### src/rtl/dispatch_queue_pkg.sv
// Shared definitions for the dispatch stage.
// Contents: data widths, the invalid ROB tag, the op-number layout,
// the instruction-queue entry record and the RV32I decoder used on the
// queue head.
//
// Op-number layout (OPNUM_W = 8 bits): {op_class(4), funct3(3), alt(1)}.
// alt is instr[30] for R-type ops and for the I-type shift-right group.
// Classes without a funct3 field carry funct3 = 0. OPNUM_NULL (all zero)
// marks an undecodable word. The queue drops such a word without dispatching it.
package dispatch_queue_pkg;

  localparam int INST_W      = 32;
  localparam int ADDR_W      = 32;
  localparam int DATA_W      = 32;
  localparam int OPNUM_W     = 8;
  localparam int INVALID_ROB = 0;

  typedef enum logic [3:0] {
    CLS_NULL, CLS_LUI, CLS_AUIPC, CLS_JAL, CLS_JALR,
    CLS_BRANCH, CLS_LOAD, CLS_STORE, CLS_OPIMM, CLS_OP
  } op_class_e;

  localparam logic [OPNUM_W-1:0] OPNUM_NULL = '0;

  typedef struct packed {
    logic [INST_W-1:0] inst;
    logic [ADDR_W-1:0] pc;
    logic              pred_jump;
    logic [ADDR_W-1:0] rollback_pc;
  } iq_entry_t;

  localparam int IQ_ENTRY_W = $bits(iq_entry_t);

  typedef struct packed {
    logic [OPNUM_W-1:0] opnum;
    logic [4:0]         rd;
    logic [4:0]         rs1;
    logic [4:0]         rs2;
    logic [DATA_W-1:0]  imm;
    logic               is_ls;
    logic               is_jump;
    logic               is_store;
  } decoded_t;

  // Unused source fields are forced to x0. The register file then reports
  // them as ready without any rename tag.
  function automatic decoded_t decode(input logic [INST_W-1:0] inst);
    decoded_t  d;
    op_class_e cls;
    logic [2:0] f3;
    logic       alt;
    logic       ok;
    d     = '0;
    cls   = CLS_NULL;
    f3    = inst[14:12];
    alt   = 1'b0;
    ok    = 1'b1;
    d.rd  = inst[11:7];
    d.rs1 = inst[19:15];
    d.rs2 = inst[24:20];
    case (inst[6:0])
      7'b0110111, 7'b0010111: begin
        cls   = (inst[5]) ? CLS_LUI : CLS_AUIPC;
        f3    = 3'b000;
        d.imm = {inst[31:12], 12'b0};
        d.rs1 = 5'd0;
        d.rs2 = 5'd0;
      end
      7'b1101111: begin
        cls       = CLS_JAL;
        f3        = 3'b000;
        d.imm     = {{12{inst[31]}}, inst[19:12], inst[20], inst[30:21], 1'b0};
        d.rs1     = 5'd0;
        d.rs2     = 5'd0;
        d.is_jump = 1'b1;
      end
      7'b1100111: begin
        cls       = CLS_JALR;
        ok        = (f3 == 3'b000);
        d.imm     = {{20{inst[31]}}, inst[31:20]};
        d.rs2     = 5'd0;
        d.is_jump = 1'b1;
      end
      7'b1100011: begin
        cls       = CLS_BRANCH;
        ok        = (f3[2:1] != 2'b01);
        d.imm     = {{20{inst[31]}}, inst[7], inst[30:25], inst[11:8], 1'b0};
        d.rd      = 5'd0;
        d.is_jump = 1'b1;
      end
      7'b0000011: begin
        cls     = CLS_LOAD;
        ok      = (f3 != 3'd3) && (f3[2:1] != 2'b11);
        d.imm   = {{20{inst[31]}}, inst[31:20]};
        d.rs2   = 5'd0;
        d.is_ls = 1'b1;
      end
      7'b0100011: begin
        cls        = CLS_STORE;
        ok         = (f3 < 3'd3);
        d.imm      = {{20{inst[31]}}, inst[31:25], inst[11:7]};
        d.rd       = 5'd0;
        d.is_ls    = 1'b1;
        d.is_store = 1'b1;
      end
      7'b0010011: begin
        cls   = CLS_OPIMM;
        alt   = (f3 == 3'b101) & inst[30];
        d.imm = {{20{inst[31]}}, inst[31:20]};
        d.rs2 = 5'd0;
      end
      7'b0110011: begin
        cls = CLS_OP;
        alt = inst[30];
      end
      default: ok = 1'b0;
    endcase
    if (ok) d.opnum = {cls, f3, alt};
    else    d = '0;
    return d;
  endfunction

endpackage

### src/rtl/dispatch_queue_inst_queue.sv
// inst_queue: circular FIFO with a synchronous flush.
// Ports: clk/rst_n (async active-low); flush empties the queue; push writes
// wdata at the tail; pop advances the head. rdata always shows the head
// entry. count gives the occupancy (0..DEPTH).
// The caller must push only when count < DEPTH and pop only when count != 0.
// DEPTH must be a power of two so the pointers wrap without extra logic.
module inst_queue
  import dispatch_queue_pkg::*;
#(
  parameter int DEPTH = 8,
  parameter int WIDTH = IQ_ENTRY_W
) (
  input  logic                     clk,
  input  logic                     rst_n,
  input  logic                     flush,
  input  logic                     push,
  input  logic                     pop,
  input  logic [WIDTH-1:0]         wdata,
  output logic [WIDTH-1:0]         rdata,
  output logic [$clog2(DEPTH):0]   count
);

  localparam int PTR_W = $clog2(DEPTH);
  localparam logic [PTR_W-1:0] PTR_ONE = 1;
  localparam logic [PTR_W:0]   CNT_ONE = 1;

  logic [WIDTH-1:0] mem [DEPTH];
  logic [PTR_W-1:0] head;
  logic [PTR_W-1:0] tail;

  assign rdata = mem[head];

  always_ff @(posedge clk or negedge rst_n) begin
    if (!rst_n) begin
      head  <= '0;
      tail  <= '0;
      count <= '0;
      for (int i = 0; i < DEPTH; i++) mem[i] <= '0;
    end else if (flush) begin
      head  <= '0;
      tail  <= '0;
      count <= '0;
    end else begin
      if (push) begin
        mem[tail] <= wdata;
        tail      <= tail + PTR_ONE;
      end
      if (pop) head <= head + PTR_ONE;
      if (push && !pop)      count <= count + CNT_ONE;
      else if (pop && !push) count <= count - CNT_ONE;
    end
  end

endmodule

### src/rtl/dispatch_queue.sv
// dispatch_queue: buffered decode/dispatch stage between the fetcher and
// the ROB, reservation station (RS) and load/store buffer (LSB).
// Ports: clk, rst_n (async active-low), rdy (global enable).
//   Fetch side:    fch_valid/inst/pc/pred_jump/rollback_pc in, fch_ready out.
//   rollback:      flushes the queue.
//   Register file: rs1/rs2_to_reg out; Q/V_from_reg in; reg_en/rd/rob_id out.
//   ROB:           Q_to_rob out; Q_ready/V_from_rob in; rob_id_from_rob in;
//                  rob_en and rob_* payload out.
//   CDB:           cdb_valid/rob_id/data in. Channel 0 has the highest priority.
//   RS/LSB:        rs_en/ls_en plus the shared disp_* payload.
// The queue issues the head instruction combinationally in the cycle it
// fires, and pops it on the same edge.
module dispatch_queue
  import dispatch_queue_pkg::*;
#(
  parameter int IQ_DEPTH = 8,
  parameter int NUM_CDB  = 2,
  parameter int ROB_ID_W = 4
) (
  input  logic                         clk,
  input  logic                         rst_n,
  input  logic                         rdy,
  input  logic                         fch_valid,
  input  logic [INST_W-1:0]            fch_inst,
  input  logic [ADDR_W-1:0]            fch_pc,
  input  logic                         fch_pred_jump,
  input  logic [ADDR_W-1:0]            fch_rollback_pc,
  output logic                         fch_ready,
  input  logic                         rollback,
  output logic [4:0]                   rs1_to_reg,
  output logic [4:0]                   rs2_to_reg,
  input  logic [ROB_ID_W-1:0]          Q1_from_reg,
  input  logic [ROB_ID_W-1:0]          Q2_from_reg,
  input  logic [DATA_W-1:0]            V1_from_reg,
  input  logic [DATA_W-1:0]            V2_from_reg,
  output logic [ROB_ID_W-1:0]          Q1_to_rob,
  output logic [ROB_ID_W-1:0]          Q2_to_rob,
  input  logic                         Q1_ready_from_rob,
  input  logic                         Q2_ready_from_rob,
  input  logic [DATA_W-1:0]            V1_from_rob,
  input  logic [DATA_W-1:0]            V2_from_rob,
  input  logic                         rob_full,
  input  logic                         rs_full,
  input  logic                         lsb_full,
  input  logic [ROB_ID_W-1:0]          rob_id_from_rob,
  input  logic [NUM_CDB-1:0]           cdb_valid,
  input  logic [NUM_CDB*ROB_ID_W-1:0]  cdb_rob_id,
  input  logic [NUM_CDB*DATA_W-1:0]    cdb_data,
  output logic                         rob_en,
  output logic                         reg_en,
  output logic                         rs_en,
  output logic                         ls_en,
  output logic [4:0]                   rob_rd,
  output logic [4:0]                   reg_rd,
  output logic                         rob_is_jump,
  output logic                         rob_is_store,
  output logic                         rob_pred_jump,
  output logic [ADDR_W-1:0]            rob_pc,
  output logic [ADDR_W-1:0]            rob_rollback_pc,
  output logic [ROB_ID_W-1:0]          reg_rob_id,
  output logic [ROB_ID_W-1:0]          disp_rob_id,
  output logic [OPNUM_W-1:0]           disp_opnum,
  output logic [DATA_W-1:0]            disp_V1,
  output logic [DATA_W-1:0]            disp_V2,
  output logic [ADDR_W-1:0]            disp_pc,
  output logic [DATA_W-1:0]            disp_imm,
  output logic [ROB_ID_W-1:0]          disp_Q1,
  output logic [ROB_ID_W-1:0]          disp_Q2
);

  localparam int CNT_W = $clog2(IQ_DEPTH) + 1;
  localparam logic [ROB_ID_W-1:0] INVALID_TAG = ROB_ID_W'(INVALID_ROB);

  iq_entry_t           push_entry;
  iq_entry_t           head_entry;
  logic [CNT_W-1:0]    count;
  decoded_t            dec;
  logic                head_live;
  logic                head_null;
  logic                target_free;
  logic                fire;
  logic                pop;
  logic                push;
  logic                flush;
  logic [NUM_CDB-1:0]  hit1;
  logic [NUM_CDB-1:0]  hit2;

  assign push_entry = '{inst: fch_inst, pc: fch_pc, pred_jump: fch_pred_jump,
                        rollback_pc: fch_rollback_pc};

  // rst_n appears here because count already reads 0 while reset is held.
  assign fch_ready = rst_n & !rollback & (count < CNT_W'(IQ_DEPTH));
  assign push      = fch_valid & fch_ready & rdy;
  assign flush     = rollback & rdy;

  assign dec         = decode(head_entry.inst);
  assign head_live   = rdy & (count != '0) & !rollback;
  assign head_null   = (dec.opnum == OPNUM_NULL);
  assign target_free = !rob_full & (dec.is_ls ? !lsb_full : !rs_full);
  assign fire        = head_live & target_free & !head_null;
  assign pop         = head_live & (target_free | head_null);

  inst_queue #(
    .DEPTH (IQ_DEPTH),
    .WIDTH (IQ_ENTRY_W)
  ) u_inst_queue (
    .clk   (clk),
    .rst_n (rst_n),
    .flush (flush),
    .push  (push),
    .pop   (pop),
    .wdata (push_entry),
    .rdata (head_entry),
    .count (count)
  );

  // A CDB tag match is ignored for tag 0, because tag 0 means "already ready".
  genvar g;
  generate
    for (g = 0; g < NUM_CDB; g = g + 1) begin : g_cdb_match
      assign hit1[g] = cdb_valid[g] && (Q1_from_reg != INVALID_TAG)
                       && (Q1_from_reg == cdb_rob_id[g*ROB_ID_W +: ROB_ID_W]);
      assign hit2[g] = cdb_valid[g] && (Q2_from_reg != INVALID_TAG)
                       && (Q2_from_reg == cdb_rob_id[g*ROB_ID_W +: ROB_ID_W]);
    end
  endgenerate

  // Operand priority: CDB (lowest channel wins), then ROB, then register file.
  // The channel loop runs from high to low index so the lowest hit is assigned last.
  always_comb begin
    disp_Q1 = Q1_from_reg;
    disp_V1 = V1_from_reg;
    disp_Q2 = Q2_from_reg;
    disp_V2 = V2_from_reg;
    if (Q1_ready_from_rob) begin
      disp_Q1 = INVALID_TAG;
      disp_V1 = V1_from_rob;
    end
    if (Q2_ready_from_rob) begin
      disp_Q2 = INVALID_TAG;
      disp_V2 = V2_from_rob;
    end
    for (int i = NUM_CDB - 1; i >= 0; i--) begin
      if (hit1[i]) begin
        disp_Q1 = INVALID_TAG;
        disp_V1 = cdb_data[i*DATA_W +: DATA_W];
      end
      if (hit2[i]) begin
        disp_Q2 = INVALID_TAG;
        disp_V2 = cdb_data[i*DATA_W +: DATA_W];
      end
    end
  end

  assign rs1_to_reg      = dec.rs1;
  assign rs2_to_reg      = dec.rs2;
  assign Q1_to_rob       = Q1_from_reg;
  assign Q2_to_rob       = Q2_from_reg;

  assign rob_en          = fire;
  assign reg_en          = fire;
  assign rs_en           = fire & !dec.is_ls;
  assign ls_en           = fire & dec.is_ls;

  assign rob_rd          = dec.rd;
  assign reg_rd          = dec.rd;
  assign rob_is_jump     = dec.is_jump;
  assign rob_is_store    = dec.is_store;
  assign rob_pred_jump   = head_entry.pred_jump;
  assign rob_pc          = head_entry.pc;
  assign rob_rollback_pc = head_entry.rollback_pc;
  assign reg_rob_id      = rob_id_from_rob;
  assign disp_rob_id     = rob_id_from_rob;
  assign disp_opnum      = dec.opnum;
  assign disp_pc         = head_entry.pc;
  assign disp_imm        = dec.imm;

endmodule

### config.mk
export PLATFORM = asap7
export DESIGN_NAME = dispatch_queue
export DESIGN_NICKNAME = d
export VERILOG_FILES = /design/src/rtl/dispatch_queue_pkg.sv /design/src/rtl/dispatch_queue_inst_queue.sv /design/src/rtl/dispatch_queue.sv
export SDC_FILE = /design/constraint.sdc
export NUM_CORES = 1
export LEC_CHECK = 0
export BUFFER_PORTS_ARGS = -buffer_cell BUFx2_ASAP7_75t_R
export CAP_MARGIN = 10
export CORE_MARGIN = 0.75
export CORE_UTILIZATION = 35
export CORNER = TC
export CTS_CLUSTER_SIZE = 10
export DETAILED_ROUTE_END_ITERATION = 8
export PLACE_DENSITY = 0.64
export RECOVER_POWER = 25
export SYNTH_ARGS = -nofsm -noshare
export SYNTH_HDL_FRONTEND = slang
export SYNTH_SLANG_ARGS = --single-unit
### constraint.sdc
# times in ps, capacitances in fF
create_clock -name clk -period 510 [get_ports clk]
set_input_delay 25.5 -clock clk [delete_from_list [all_inputs] [get_ports clk]]
set_output_delay 25.5 -clock clk [all_outputs]
set_load 5 [all_outputs]
### asap7_excerpts/config.mk
# From asap7/config.mk (excerpt)
# The design's config.mk overrides what is set with ?=.
export DONT_USE_CELLS          = *x1p*_ASAP7* *xp*_ASAP7*
export DONT_USE_CELLS          += SDF* ICG*
export PLACE_DENSITY ?= 0.60
export MIN_ROUTING_LAYER       ?= M2
export MIN_CLK_ROUTING_LAYER   ?= M4
export MAX_ROUTING_LAYER       ?= M7
### asap7_excerpts/tech.lef
# From asap7/lef/asap7_tech_1x_201209.lef (excerpt)
LAYER M1
  TYPE ROUTING ;
  DIRECTION VERTICAL ;
  PITCH 0.036 ;
  WIDTH 0.018 ;
END M1
LAYER M2
  TYPE ROUTING ;
  DIRECTION HORIZONTAL ;
  WIDTH 0.018 ;
  PITCH 0.045 0.036 ;
END M2
LAYER M3
  TYPE ROUTING ;
  DIRECTION VERTICAL ;
  PITCH 0.036 ;
  WIDTH 0.018 ;
END M3
LAYER M4
  TYPE ROUTING ;
  DIRECTION HORIZONTAL ;
  PITCH 0.048 ;
  WIDTH 0.024 ;
END M4
LAYER M5
  TYPE ROUTING ;
  DIRECTION VERTICAL ;
  PITCH 0.048 ;
  WIDTH 0.024 ;
END M5
LAYER M6
  TYPE ROUTING ;
  DIRECTION HORIZONTAL ;
  PITCH 0.064 ;
  WIDTH 0.032 ;
END M6
LAYER M7
  TYPE ROUTING ;
  DIRECTION VERTICAL ;
  PITCH 0.064 ;
  WIDTH 0.032 ;
  TYPE ROUTING ;
  DIRECTION VERTICAL ;
END M7
# From asap7/lef/asap7sc7p5t_28_R_1x_220121a.lef (excerpt)
SITE asap7sc7p5t
  CLASS CORE ;
  SIZE 0.054 BY 0.270 ;
END asap7sc7p5t
### asap7_excerpts/setRC.tcl
# From asap7/setRC.tcl (excerpt)
# kohm/um and fF/um, for estimates until the routed wires are extracted.
set_layer_rc -layer M2 -resistance 4.62311E-02 -capacitance 1.84542E-01
set_layer_rc -layer M3 -resistance 3.63251E-02 -capacitance 1.53955E-01
set_layer_rc -layer M4 -resistance 2.03083E-02 -capacitance 1.89434E-01
set_layer_rc -layer M5 -resistance 1.93005E-02 -capacitance 1.71593E-01
set_layer_rc -layer M6 -resistance 1.18619E-02 -capacitance 1.76146E-01
set_layer_rc -layer M7 -resistance 1.25311E-02 -capacitance 1.47030E-01
set_wire_rc -signal -resistance 3.23151E-02 -capacitance 1.73323E-01
set_wire_rc -clock -resistance 5.13971E-02 -capacitance 1.44549E-01
### asap7_excerpts/cells.lib
/* Parts of the Liberty data used for synthesis and timing (excerpt, values as in the source). It
   holds, for a selection of cell families, the type with the most instances after synthesis of the
   first run. Some cells of the worst setup path after layout of the first run are included. Some of
   that path's arcs have their delay table, with only the index points near the path's slews and
   loads. Of an arc's conditions, only those that set its delay on the path are kept. Further tables
   are examples, with their first few index points only. All files have the units and conditions of
   the first. Everything else is left out. */
/* asap7/lib/NLDM/asap7sc7p5t_AO_RVT_TT_nldm_211120.lib.gz */
library (asap7sc7p5t_AO_RVT_TT_nldm_211120) {
  delay_model : table_lookup;
  capacitive_load_unit (1,ff);
  leakage_power_unit : "1pW";
  time_unit : "1ps";
  voltage_unit : "1V";
  nom_temperature : 25;
  nom_voltage : 0.7;
  operating_conditions (PVT_0P7V_25C) {
    process : 1;
    temperature : 25;
    voltage : 0.7;
  }
  lu_table_template (delay_template_7x7_x1) {
    variable_1 : input_net_transition;
    variable_2 : total_output_net_capacitance;
  }
  power_lut_template (power_template_7x7_x1) {
    variable_1 : input_transition_time;
    variable_2 : total_output_net_capacitance;
  }
  cell (AO21x1_ASAP7_75t_R) {
    area : 0.08748;
    leakage_power () {
      value : 121.333;
    }
    pin (Y) {
      direction : output;
      function : "(A1 * A2) + (B)";
      timing () {
        related_pin : "B";
        timing_sense : positive_unate;
        timing_type : combinational;
        when : "(!A1 * A2)";
        cell_fall (delay_template_7x7_x1) {
          index_1 ("40, 80");
          index_2 ("0.72, 1.44");
          values ( \
            "28.9417, 32.0751", \
            "35.149, 38.4277" \
          );
        }
      }
      internal_power () {
        related_pin : "B";
        when : "(!A1 * !A2)";
        rise_power (power_template_7x7_x1) {
          index_1 ("5, 10");
          index_2 ("0.72, 1.44, 2.88");
          values ( \
            "0.101072, 0.105126, 0.108445", \
            "0.096912, 0.100737, 0.104178" \
          );
        }
      }
    }
    pin (A1) {
      direction : input;
      capacitance : 0.556025;
      rise_capacitance : 0.556025;
      fall_capacitance : 0.547479;
    }
    pin (A2) {
      direction : input;
      capacitance : 0.57002;
      rise_capacitance : 0.57002;
      fall_capacitance : 0.56961;
    }
    pin (B) {
      direction : input;
      capacitance : 0.570737;
      rise_capacitance : 0.56451;
      fall_capacitance : 0.570737;
    }
  }
}
/* asap7/lib/NLDM/asap7sc7p5t_INVBUF_RVT_TT_nldm_220122.lib.gz */
library (asap7sc7p5t_INVBUF_RVT_TT_nldm_211120) {
  lu_table_template (delay_template_7x7_x1) {
    variable_1 : input_net_transition;
    variable_2 : total_output_net_capacitance;
  }
  cell (BUFx6f_ASAP7_75t_R) {
    area : 0.1458;
    pin (Y) {
      direction : output;
      function : "A";
      timing () {
        related_pin : "A";
        timing_sense : positive_unate;
        timing_type : combinational;
        cell_fall (delay_template_7x7_x1) {
          index_1 ("5, 10, 20");
          index_2 ("2.88, 5.76");
          values ( \
            "15.8558, 18.1043", \
            "17.6858, 19.9362", \
            "21.2604, 23.4789" \
          );
        }
      }
    }
    pin (A) {
      direction : input;
      capacitance : 1.20287;
      rise_capacitance : 1.20169;
      fall_capacitance : 1.20287;
    }
  }
  cell (INVx1_ASAP7_75t_R) {
    area : 0.04374;
    leakage_power () {
      value : 51.1588;
    }
    pin (Y) {
      direction : output;
      function : "!A";
    }
    pin (A) {
      direction : input;
      capacitance : 0.619928;
      rise_capacitance : 0.619928;
      fall_capacitance : 0.619647;
    }
  }
  cell (INVx8_ASAP7_75t_R) {
    area : 0.1458;
    pin (Y) {
      direction : output;
      function : "!A";
      timing () {
        related_pin : "A";
        timing_sense : negative_unate;
        timing_type : combinational;
        cell_rise (delay_template_7x7_x1) {
          index_1 ("10, 20");
          index_2 ("5.76, 11.52");
          values ( \
            "8.65449, 11.6337", \
            "11.387, 15.2391" \
          );
        }
      }
    }
    pin (A) {
      direction : input;
      capacitance : 4.61057;
      rise_capacitance : 4.61057;
      fall_capacitance : 4.60787;
    }
  }
}
/* asap7/lib/NLDM/asap7sc7p5t_SEQ_RVT_TT_nldm_220123.lib */
library (asap7sc7p5t_SEQ_RVT_TT_nldm_220123) {
  lu_table_template (delay_template_7x7) {
    variable_1 : input_net_transition;
    variable_2 : total_output_net_capacitance;
  }
  power_lut_template (passive_power_template_7x1) {
    variable_1 : input_transition_time;
  }
  cell (DFFASRHQNx1_ASAP7_75t_R) {
    area : 0.37908;
    leakage_power () {
      value : 288.555;
    }
    pin (QN) {
      direction : output;
      function : "IQN";
      timing () {
        related_pin : "CLK";
        timing_sense : non_unate;
        timing_type : rising_edge;
        cell_fall (delay_template_7x7) {
          index_1 ("10, 20");
          index_2 ("0.72, 1.44");
          values ( \
            "54.0278, 59.8579", \
            "57.3852, 63.2169" \
          );
        }
      }
    }
    pin (CLK) {
      direction : input;
      capacitance : 0.462899;
      rise_capacitance : 0.462899;
      fall_capacitance : 0.461096;
      internal_power () {
        when : "(!D * !RESETN * !SETN * !QN)";
        rise_power (passive_power_template_7x1) {
          index_1 ("5, 10");
          values ( \
            "0.267014, 0.264108" \
          );
        }
      }
    }
    pin (D) {
      direction : input;
      capacitance : 0.561679;
      rise_capacitance : 0.561679;
      fall_capacitance : 0.558755;
    }
    pin (RESETN) {
      direction : input;
      capacitance : 0.73979;
      rise_capacitance : 0.73979;
      fall_capacitance : 0.737324;
    }
    pin (SETN) {
      direction : input;
      capacitance : 1.07945;
      rise_capacitance : 1.07724;
      fall_capacitance : 1.07945;
    }
    ff (IQN,IQNN) {
      clear : "!SETN";
      clocked_on : "CLK";
      next_state : "!D";
      preset : "!RESETN";
    }
  }
}
/* asap7/lib/NLDM/asap7sc7p5t_SIMPLE_RVT_TT_nldm_211120.lib.gz */
library (asap7sc7p5t_SIMPLE_RVT_TT_nldm_211120) {
  cell (NOR2x1_ASAP7_75t_R) {
    area : 0.08748;
    leakage_power () {
      value : 82.0628;
    }
    pin (Y) {
      direction : output;
      function : "(!A * !B)";
    }
    pin (A) {
      direction : input;
      capacitance : 1.00136;
      rise_capacitance : 0.963743;
      fall_capacitance : 1.00136;
    }
    pin (B) {
      direction : input;
      capacitance : 1.01718;
      rise_capacitance : 1.01718;
      fall_capacitance : 1.01471;
    }
  }
}
The excerpt's cells in the synthesized netlist of the first run.
Cells by type: AO21x1 (number 959, area of all instances 83.893 µm²); DFFASRHQNx1 (number 786, area of all instances 297.957 µm²); NOR2x1 (number 701, area of all instances 61.323 µm²); INVx1 (number 440, area of all instances 19.246 µm²); BUFx6f (number 2, area of all instances 0.292 µm²); other types (33) (number 1876, area of all instances 178.051 µm²); all cells (number 4764, area of all instances 640.762 µm²).

Worst setup path after layout of the first run, arc by arc. Loads are pin plus wire capacitance. Wire resistance can move a delay away from a plain table lookup.

Path kind: register to output. Clock arrival at the launching flip-flop: 95.7 ps.

Arc by arc: DFFASRHQNx1 (pins CLK -> QN, transitions rise -> fall, wire delay to the input 0.0 ps, input slew 12.4 ps, fanout 2, load 1.30 fF, cell delay 59.5 ps, output arrival 155.3 ps); BUFx3 (pins A -> Y, transitions fall -> fall, wire delay to the input 0.0 ps, input slew 26.2 ps, fanout 2, load 4.65 fF, cell delay 28.1 ps, output arrival 183.4 ps); BUFx12f (pins A -> Y, transitions fall -> fall, wire delay to the input 0.7 ps, input slew 16.6 ps, fanout 5, load 12.70 fF, cell delay 21.6 ps, output arrival 205.8 ps); INVx8 (pins A -> Y, transitions fall -> rise, wire delay to the input 3.5 ps, input slew 17.9 ps, fanout 6, load 8.80 fF, cell delay 12.3 ps, output arrival 221.5 ps); BUFx6f (pins A -> Y, transitions rise -> rise, wire delay to the input 0.5 ps, input slew 16.0 ps, fanout 5, load 5.17 fF, cell delay 20.1 ps, output arrival 242.2 ps); NAND2x1 (pins A -> Y, transitions rise -> fall, wire delay to the input 0.4 ps, input slew 12.3 ps, fanout 1, load 0.52 fF, cell delay 8.6 ps, output arrival 251.2 ps); OA211x2 (pins C -> Y, transitions fall -> fall, wire delay to the input 0.0 ps, input slew 12.5 ps, fanout 1, load 0.75 fF, cell delay 37.5 ps, output arrival 288.8 ps); OR3x1 (pins A -> Y, transitions fall -> fall, wire delay to the input 0.1 ps, input slew 13.0 ps, fanout 4, load 2.98 fF, cell delay 37.4 ps, output arrival 326.2 ps); BUFx3 (pins A -> Y, transitions fall -> fall, wire delay to the input 0.4 ps, input slew 27.7 ps, fanout 3, load 3.36 fF, cell delay 27.2 ps, output arrival 353.8 ps); AND3x1 (pins B -> Y, transitions fall -> fall, wire delay to the input 0.2 ps, input slew 12.9 ps, fanout 3, load 2.02 fF, cell delay 21.9 ps, output arrival 375.8 ps); AO32x1 (pins A2 -> Y, transitions fall -> fall, wire delay to the input 0.3 ps, input slew 18.1 ps, fanout 2, load 1.57 fF, cell delay 35.2 ps, output arrival 411.3 ps); OR2x2 (pins B -> Y, transitions fall -> fall, wire delay to the input 0.2 ps, input slew 17.7 ps, fanout 4, load 6.42 fF, cell delay 36.4 ps, output arrival 447.9 ps); OA21x2 (pins A1 -> Y, transitions fall -> fall, wire delay to the input 0.3 ps, input slew 29.1 ps, fanout 6, load 8.93 fF, cell delay 42.3 ps, output arrival 490.5 ps); AO21x1 (pins B -> Y, transitions fall -> fall, wire delay to the input 4.6 ps, input slew 42.4 ps, fanout 1, load 0.95 fF, cell delay 30.3 ps, output arrival 525.3 ps); AND2x2 (pins B -> Y, transitions fall -> fall, wire delay to the input 0.1 ps, input slew 12.3 ps, fanout 1, load 1.24 fF, cell delay 21.1 ps, output arrival 546.6 ps); BUFx6f (pins A -> Y, transitions fall -> fall, wire delay to the input 0.1 ps, input slew 9.4 ps, fanout 1, load 5.10 fF, cell delay 19.0 ps, output arrival 565.6 ps).

Arrival time: 566.1 ps. Data required time: 484.5 ps. Slack: -81.6 ps.

==> results of run 1 <==
layer usage:
layer  track usage (%)  up-vias  routed length [µm]
M6              0.0126        2                   1
M7                   0        -                   0
M5                2.38        9                 686
M3                20.4     3762                8430
M1                   -    18200                   -
M4                3.07      540                2370
M2                25.8    28600                6480
through the flow:
stage               util [%]  TNS [ps]
global placement        38.9      -169
finish                  44.0     -4216
CTS                     43.7     -5320
global route            44.0     -5741
detailed placement      38.9      -368
floorplan                  -         0
final timing paths:
check                                     start                     to  cells past startpoint
hold reg to reg            u_inst_queue.mem[60]   u_inst_queue.mem[60]                      2
hold / removal                        fch_pc[4]  u_inst_queue.mem[619]                      5
setup / recovery           u_inst_queue.head[0]           disp_imm[24]                     15
max in group asynchronous                 rst_n  u_inst_queue.mem[186]                      7
min in group asynchronous                 rst_n  u_inst_queue.mem[501]                      6
setup reg to reg           u_inst_queue.head[0]  u_inst_queue.count[0]                     15
critical path, delay by kind of cell (launching register included):
family | cells | cell delay (ps)
AO/OA/AOI/OAI | 4 | 145
flip-flops | 1 | 60
buffers and inverters | 6 | 128
AND/OR/NAND/NOR | 5 | 125
cells in the final DEF (no fill, tap or decap), types with 89 or more instances in the layout:
cell type / netlist / routed
AND2x2: 162 / 155
AO21x1: 959 / 959
BUFx2: 422 / 909
BUFx3: 4 / 116
BUFx6f: 2 / 89
DFFASRHQNx1: 786 / 786
INVx1: 440 / 435
NAND2x1: 366 / 361
NOR2x1: 701 / 694
OA211x2: 413 / 413
OA21x2: 95 / 96
OR2x2: 91 / 90
OR3x1: 111 / 111
TIEHIx1: 1 / 786
power by group:
| group | internal [mW] | total, mW | switching (mW) |
|---|---|---|---|
| clock | 1.73 | 2.50 | 0.769 |
| sequential | 2.05 | 2.31 | 0.255 |
| combinational | 2.26 | 4.56 | 2.30 |
| total | 6.04 | 9.37 | 3.33 |
flip-flops by register name, indices dropped and copies added, names as in the netlist:
name,cells
u_inst_queue.mem,776
u_inst_queue.count,4
u_inst_queue.head,3
u_inst_queue.tail,3
cell type report:
| class | instances | area, µm² |
|---|---|---|
| tap | 396 | 11.5 |
| sequential | 786 | 298 |
| timing repair buffer | 1178 | 105 |
| clock buffer | 91 | 38.8 |
| multi-input combinational | 3107 | 294 |
| tie | 786 | 34.4 |
| fill | 8833 | 1020 |
| inverter | 443 | 19.7 |
| timing repair inverter | 1 | 0.0875 |
| clock inverter | 5 | 1.36 |
logic make-up after synthesis:
kind of cell           Yosys count  synth area share [%]
buffers and inverters          872                  7.98
AO/OA/AOI/OAI                 1588                  24.5
flip-flops                     786                  46.5
AND/OR/NAND/NOR               1503                  20.7
XOR/XNOR                        14                 0.350
other                            1               0.00683
repair_timing:
action	4_1_cts	5_1_grt
pin swaps	43	43
hold buffers	426	0
setup endpoints to repair	153	152
resized for setup	203	121
setup buffers	27	18
gates cloned	31	10
endpoints found under the hold margin	895	0
==> results.yml, run 1 <==
outcome:
  status: "finished, violations left"
  failed_checks: "capacitance limit, slew limit, setup timing"
sta:
  drv_slew: 357
  rsz0062_at_grt: "true"
  whs_ps: 13.1
  finalHoldViolations: 0
  min_period_ps: 592
  tightest_slew_ps: 582
  skew_ps: 11.1
  setup_viol: 96
  max_freq_mhz: 1690
  fin_crit_sh_pct: 116
  slew_headroom_pct: -81.8
  finalWorstSetupSlack_ps: -81.6
worst_setup_path:
  cp_max_fo: 6
  cp_slowest_cell: "DFFASRHQNx1"
  cp.required_ps: 485
  path_class: "flip-flop to output port"
  start_kind: "flip-flop"
  end_kind: "output port"
  path_cells: "BUFx3 > BUFx12f > INVx8 > BUFx6f > NAND2x1 > OA211x2 > OR3x1 > BUFx3 > AND3x1 > AO32x1 > OR2x2 > OA21x2 > AO21x1 > AND2x2 > BUFx6f"
  arrival_ps: 566
  cpPeakStageDelay_ps: 60
  regToRegSetupSlack_ps: -22
yosys:
  synthTopCellsByArea: "DFFASRHQNx1 (47%), AO21x1 (13%), NOR2x1 (9.6%)"
  yosys-top-cells-count: "AO21x1 (959), DFFASRHQNx1 (786), NOR2x1 (701)"
  avgSynthCellArea_um2: 0.135
  yosys.area.top_type_share_pct: 46.5
  yosysTopAreaCell: "DFFASRHQNx1"
  async_flop_share_pct: 100
  ys_warn_count: 1
  ys_types: 38
  yosys.cell_count.top_type: "AO21x1"
  synthesis.area_um2: 641
  synth_seq_cells: 786
  synth-seq-area-share_pct: 46.5
  synth-main-ff-cell: "DFFASRHQNx1"
  syn_inst: 4764
floorplanning:
  fp.dieArea_um2: 1960
  io_pins: 573
  start_util_pct: 35.1
  dieHeight_um: 44.3
  fp.dieW_um: 44.3
  core_um2: 1820
  rows: 158
global_routing:
  grt_use_total_pct: 10.5
  grt_pass1_wl_mm: 26.2
  grt_pass1_vias: 45100
  overflow: 0
  grt_max_degree: 153
cells_and_area:
  design_area_um2: 803
  drive_gt1_share_pct: 32.6
  synthToLayoutAreaGrowth_pct: 25.3
  diodes: 0
  nNetsFinal: 6712
  fin_cells: 6793
clock_network:
  path_clk_slew_ps: 12
  cts_tree: "built"
  clk_path_buf_depth: 3
  root_buffer: "BUFx16f"
  clock-sinks: 786
  clk_latency_ps: 97
  h-tree-depth: 3
  cts_buffers: 88
pwr:
  p_leak_nw: 677
  ir_drop_uv: 7710
  powerDensity_nw_per_um2: 11700
  finalPower_mw: 9.37
place:
  portBuffers: 560
  dp_cells: 6191
  gp_congestion: 0.589
  dp_slack_ps: -20.5
  hpwlAfterDp_mm: 10.6
  dpl-instance-area_um2: 710
routing:
  vias: 51000
  viasPerCell: 7.51
  drtIter0Drc: 1167
  first_pass_iters: 4
  wire_per_inst_um: 2.65
  final_antenna_net_count: 0
  drc_errors: 0
  wl_mm: 18.0
min_path:
  hp-class: "input port to flip-flop"
run:
  drv_cap: 2
Note: power is estimated with default switching activity, not from simulation.
==> run 2: changes to the inputs <==
--- a/config.mk
+++ b/config.mk
@@ -8,11 +8,11 @@
 export BUFFER_PORTS_ARGS = -buffer_cell BUFx2_ASAP7_75t_R
 export CAP_MARGIN = 10
 export CORE_MARGIN = 0.75
-export CORE_UTILIZATION = 35
+export CORE_UTILIZATION = 40
 export CORNER = TC
 export CTS_CLUSTER_SIZE = 10
 export DETAILED_ROUTE_END_ITERATION = 8
-export PLACE_DENSITY = 0.64
+export PLACE_DENSITY = 0.68
 export RECOVER_POWER = 25
 export SYNTH_ARGS = -nofsm -noshare
 export SYNTH_HDL_FRONTEND = slang
==> constraint.sdc (replaced) <==
# times in ps, capacitances in fF
create_clock -name clk -period 722 [get_ports clk]
set_input_delay 36.1 -clock clk [delete_from_list [all_inputs] [get_ports clk]]
set_output_delay 36.1 -clock clk [all_outputs]
set_load 5 [all_outputs]
==> results.yml, run 2 (synthesized netlist as in run 1, its figures left out) <==
clock_network:
  cts_tree: "built"
  path_clk_slew_ps: 11
  cts_buffers: 88
  root_buffer: "BUFx8"
  clk_path_buf_depth: 3
  clock-sinks: 786
  clk_latency_ps: 110
  h-tree-depth: 3
routing:
  wl_m2_mm: 5.94
  first_pass_iters: 4
  drtIter0Drc: 1208
  wl_m4_mm: 2.21
  final_antenna_net_count: 0
  drc_errors: 0
  wire_per_inst_um: 2.46
  route.m3.wl_mm: 7.61
  vias: 49500
  wl_mm: 16.3
  viasPerCell: 7.47
outcome:
  failed_checks: "capacitance limit, slew limit"
  status: "finished, violations left"
floorplanning:
  dieHeight_um: 41.5
  io_pins: 573
  core_um2: 1600
  fp.dieArea_um2: 1720
  fp.dieW_um: 41.5
  start_util_pct: 40.1
  rows: 148
place:
  gp_congestion: 0.594
  dp_cells: 6118
  hpwlAfterDp_mm: 10.1
  dp_slack_ps: 114
  portBuffers: 560
  dpl-instance-area_um2: 704
sta:
  finalWorstSetupSlack_ps: 27.8
  drv_slew: 149
  min_period_ps: 694
  rsz0062_at_grt: "false"
  setup_viol: 0
  finalHoldViolations: 0
  skew_ps: 11.7
  slew_headroom_pct: -120
  whs_ps: 12.3
  tns_ps: 0
  max_freq_mhz: 1440
  fin_crit_sh_pct: 96.1
  tightest_slew_ps: 704
run:
  drv_cap: 1
global_routing:
  grt_pass1_wl_mm: 24.5
  overflow: 0
  grt_use_total_pct: 11.1
  grt_pass1_vias: 44100
  grt_max_degree: 186
cells_and_area:
  final_cell_mix: "BUFx2 (975), AO21x1 (959), DFFASRHQNx1 (786), TIEHIx1 (786), NOR2x1 (701)"
  largest_reg_flops: 776
  fin_cells: 6626
  fin_util_pct: 47.7
  diodes: 0
  final_common_cell: "BUFx2"
  nNetsFinal: 6570
  top_regs: "u_inst_queue.mem x776, u_inst_queue.count x4"
  design_area_um2: 763
  regMostFlops: "u_inst_queue.mem"
  drive_gt1_share_pct: 30.7
  synthToLayoutAreaGrowth_pct: 19.1
worst_setup_path:
  arrival_ps: 658
  start_kind: "flip-flop"
  cp.required_ps: 686
  end_kind: "output port"
  cp_max_fo: 61
  path_class: "flip-flop to output port"
pwr:
  finalPower_mw: 5.81
  p_leak_nw: 598
  ir_drop_uv: 3240
  powerDensity_nw_per_um2: 7610
min_path:
  hp-class: "input port to flip-flop"
## run 2: cell types whose count changed in the layout (fill, tap and decap cells not counted), moves of 6 or more
cell / change
BUFx24: -84
BUFx3: -80
BUFx6f: -71
BUFx2: +66
BUFx16f: +56
BUFx12f: -16
BUFx4f: -12
AND2x2: +7
AND2x4: -7
NOR2x1: +7
NOR2x2: -7
AND3x1: +6
AND3x4: -6
## run 2: final cells by class
| type | count | area (µm²) |
|---|---|---|
| tie cells | 786 | 34.4 |
| clock buffers | 90 | 27.6 |
| inverters | 443 | 19.6 |
| flip-flops and latches | 786 | 298 |
| repair buffers | 1039 | 79.5 |
| clock inverters | 6 | 1.79 |
| well taps | 371 | 10.8 |
| fillers | 8066 | 836 |
| multi-input cells | 3105 | 292 |
## run 2: path summary, 6_finish.rpt
path / start / endpoint / slack (ps) / cells past startpoint
worst max-delay path: u_inst_queue.head[0] / disp_imm[2] / 28 / 14
worst min-delay path: fch_inst[18] / u_inst_queue.mem[568] / 12 / 5
worst max register to register: u_inst_queue.head[0] / u_inst_queue.count[0] / 132 / 11
worst min register to register: u_inst_queue.mem[92] / u_inst_queue.mem[92] / 69 / 2
max in group asynchronous: rst_n / u_inst_queue.mem[189] / 218 / 7
min in group asynchronous: rst_n / u_inst_queue.mem[217] / 62 / 6
## run 2: critical path, cell delays in order (launching register included)
cell and delay [ps]:
DFFASRHQNx1 84, BUFx10 52, AND2x2 34, AO21x1 24, OAI22x1 16, AOI211x1 28
OR3x1 40, OR5x1 46, AO21x1 31, AND2x2 29, NAND2x2 37, BUFx3 35
AND2x2 24, AO32x1 26, BUFx2 29
## run 2: where the power goes
group	switching [mW]	internal, mW
Combinational	1.50	1.34
Sequential	0.182	1.45
Clock	0.531	0.814
## run 2: routing by layer
| metal | part of all wire, % | track usage (%) |
|---|---|---|
| M7 | 0 | 0 |
| M6 | 0.031 | 0.00362 |
| M5 | 3.4 | 2.12 |
| M4 | 14 | 3.21 |
| M3 | 47 | 21.5 |
| M2 | 36 | 27.6 |
## run 2: what timing repair did
| item | CTS | global route |
|---|---|---|
| cloned | 0 | 0 |
| hold endpoints to repair | 872 | 4 |
| pin swaps | 0 | 0 |
| setup buffers | 0 | 2 |
| resized for setup | 1 | 2 |
| hold buffers | 406 | 1 |
| setup endpoints to repair | 23 | 47 |
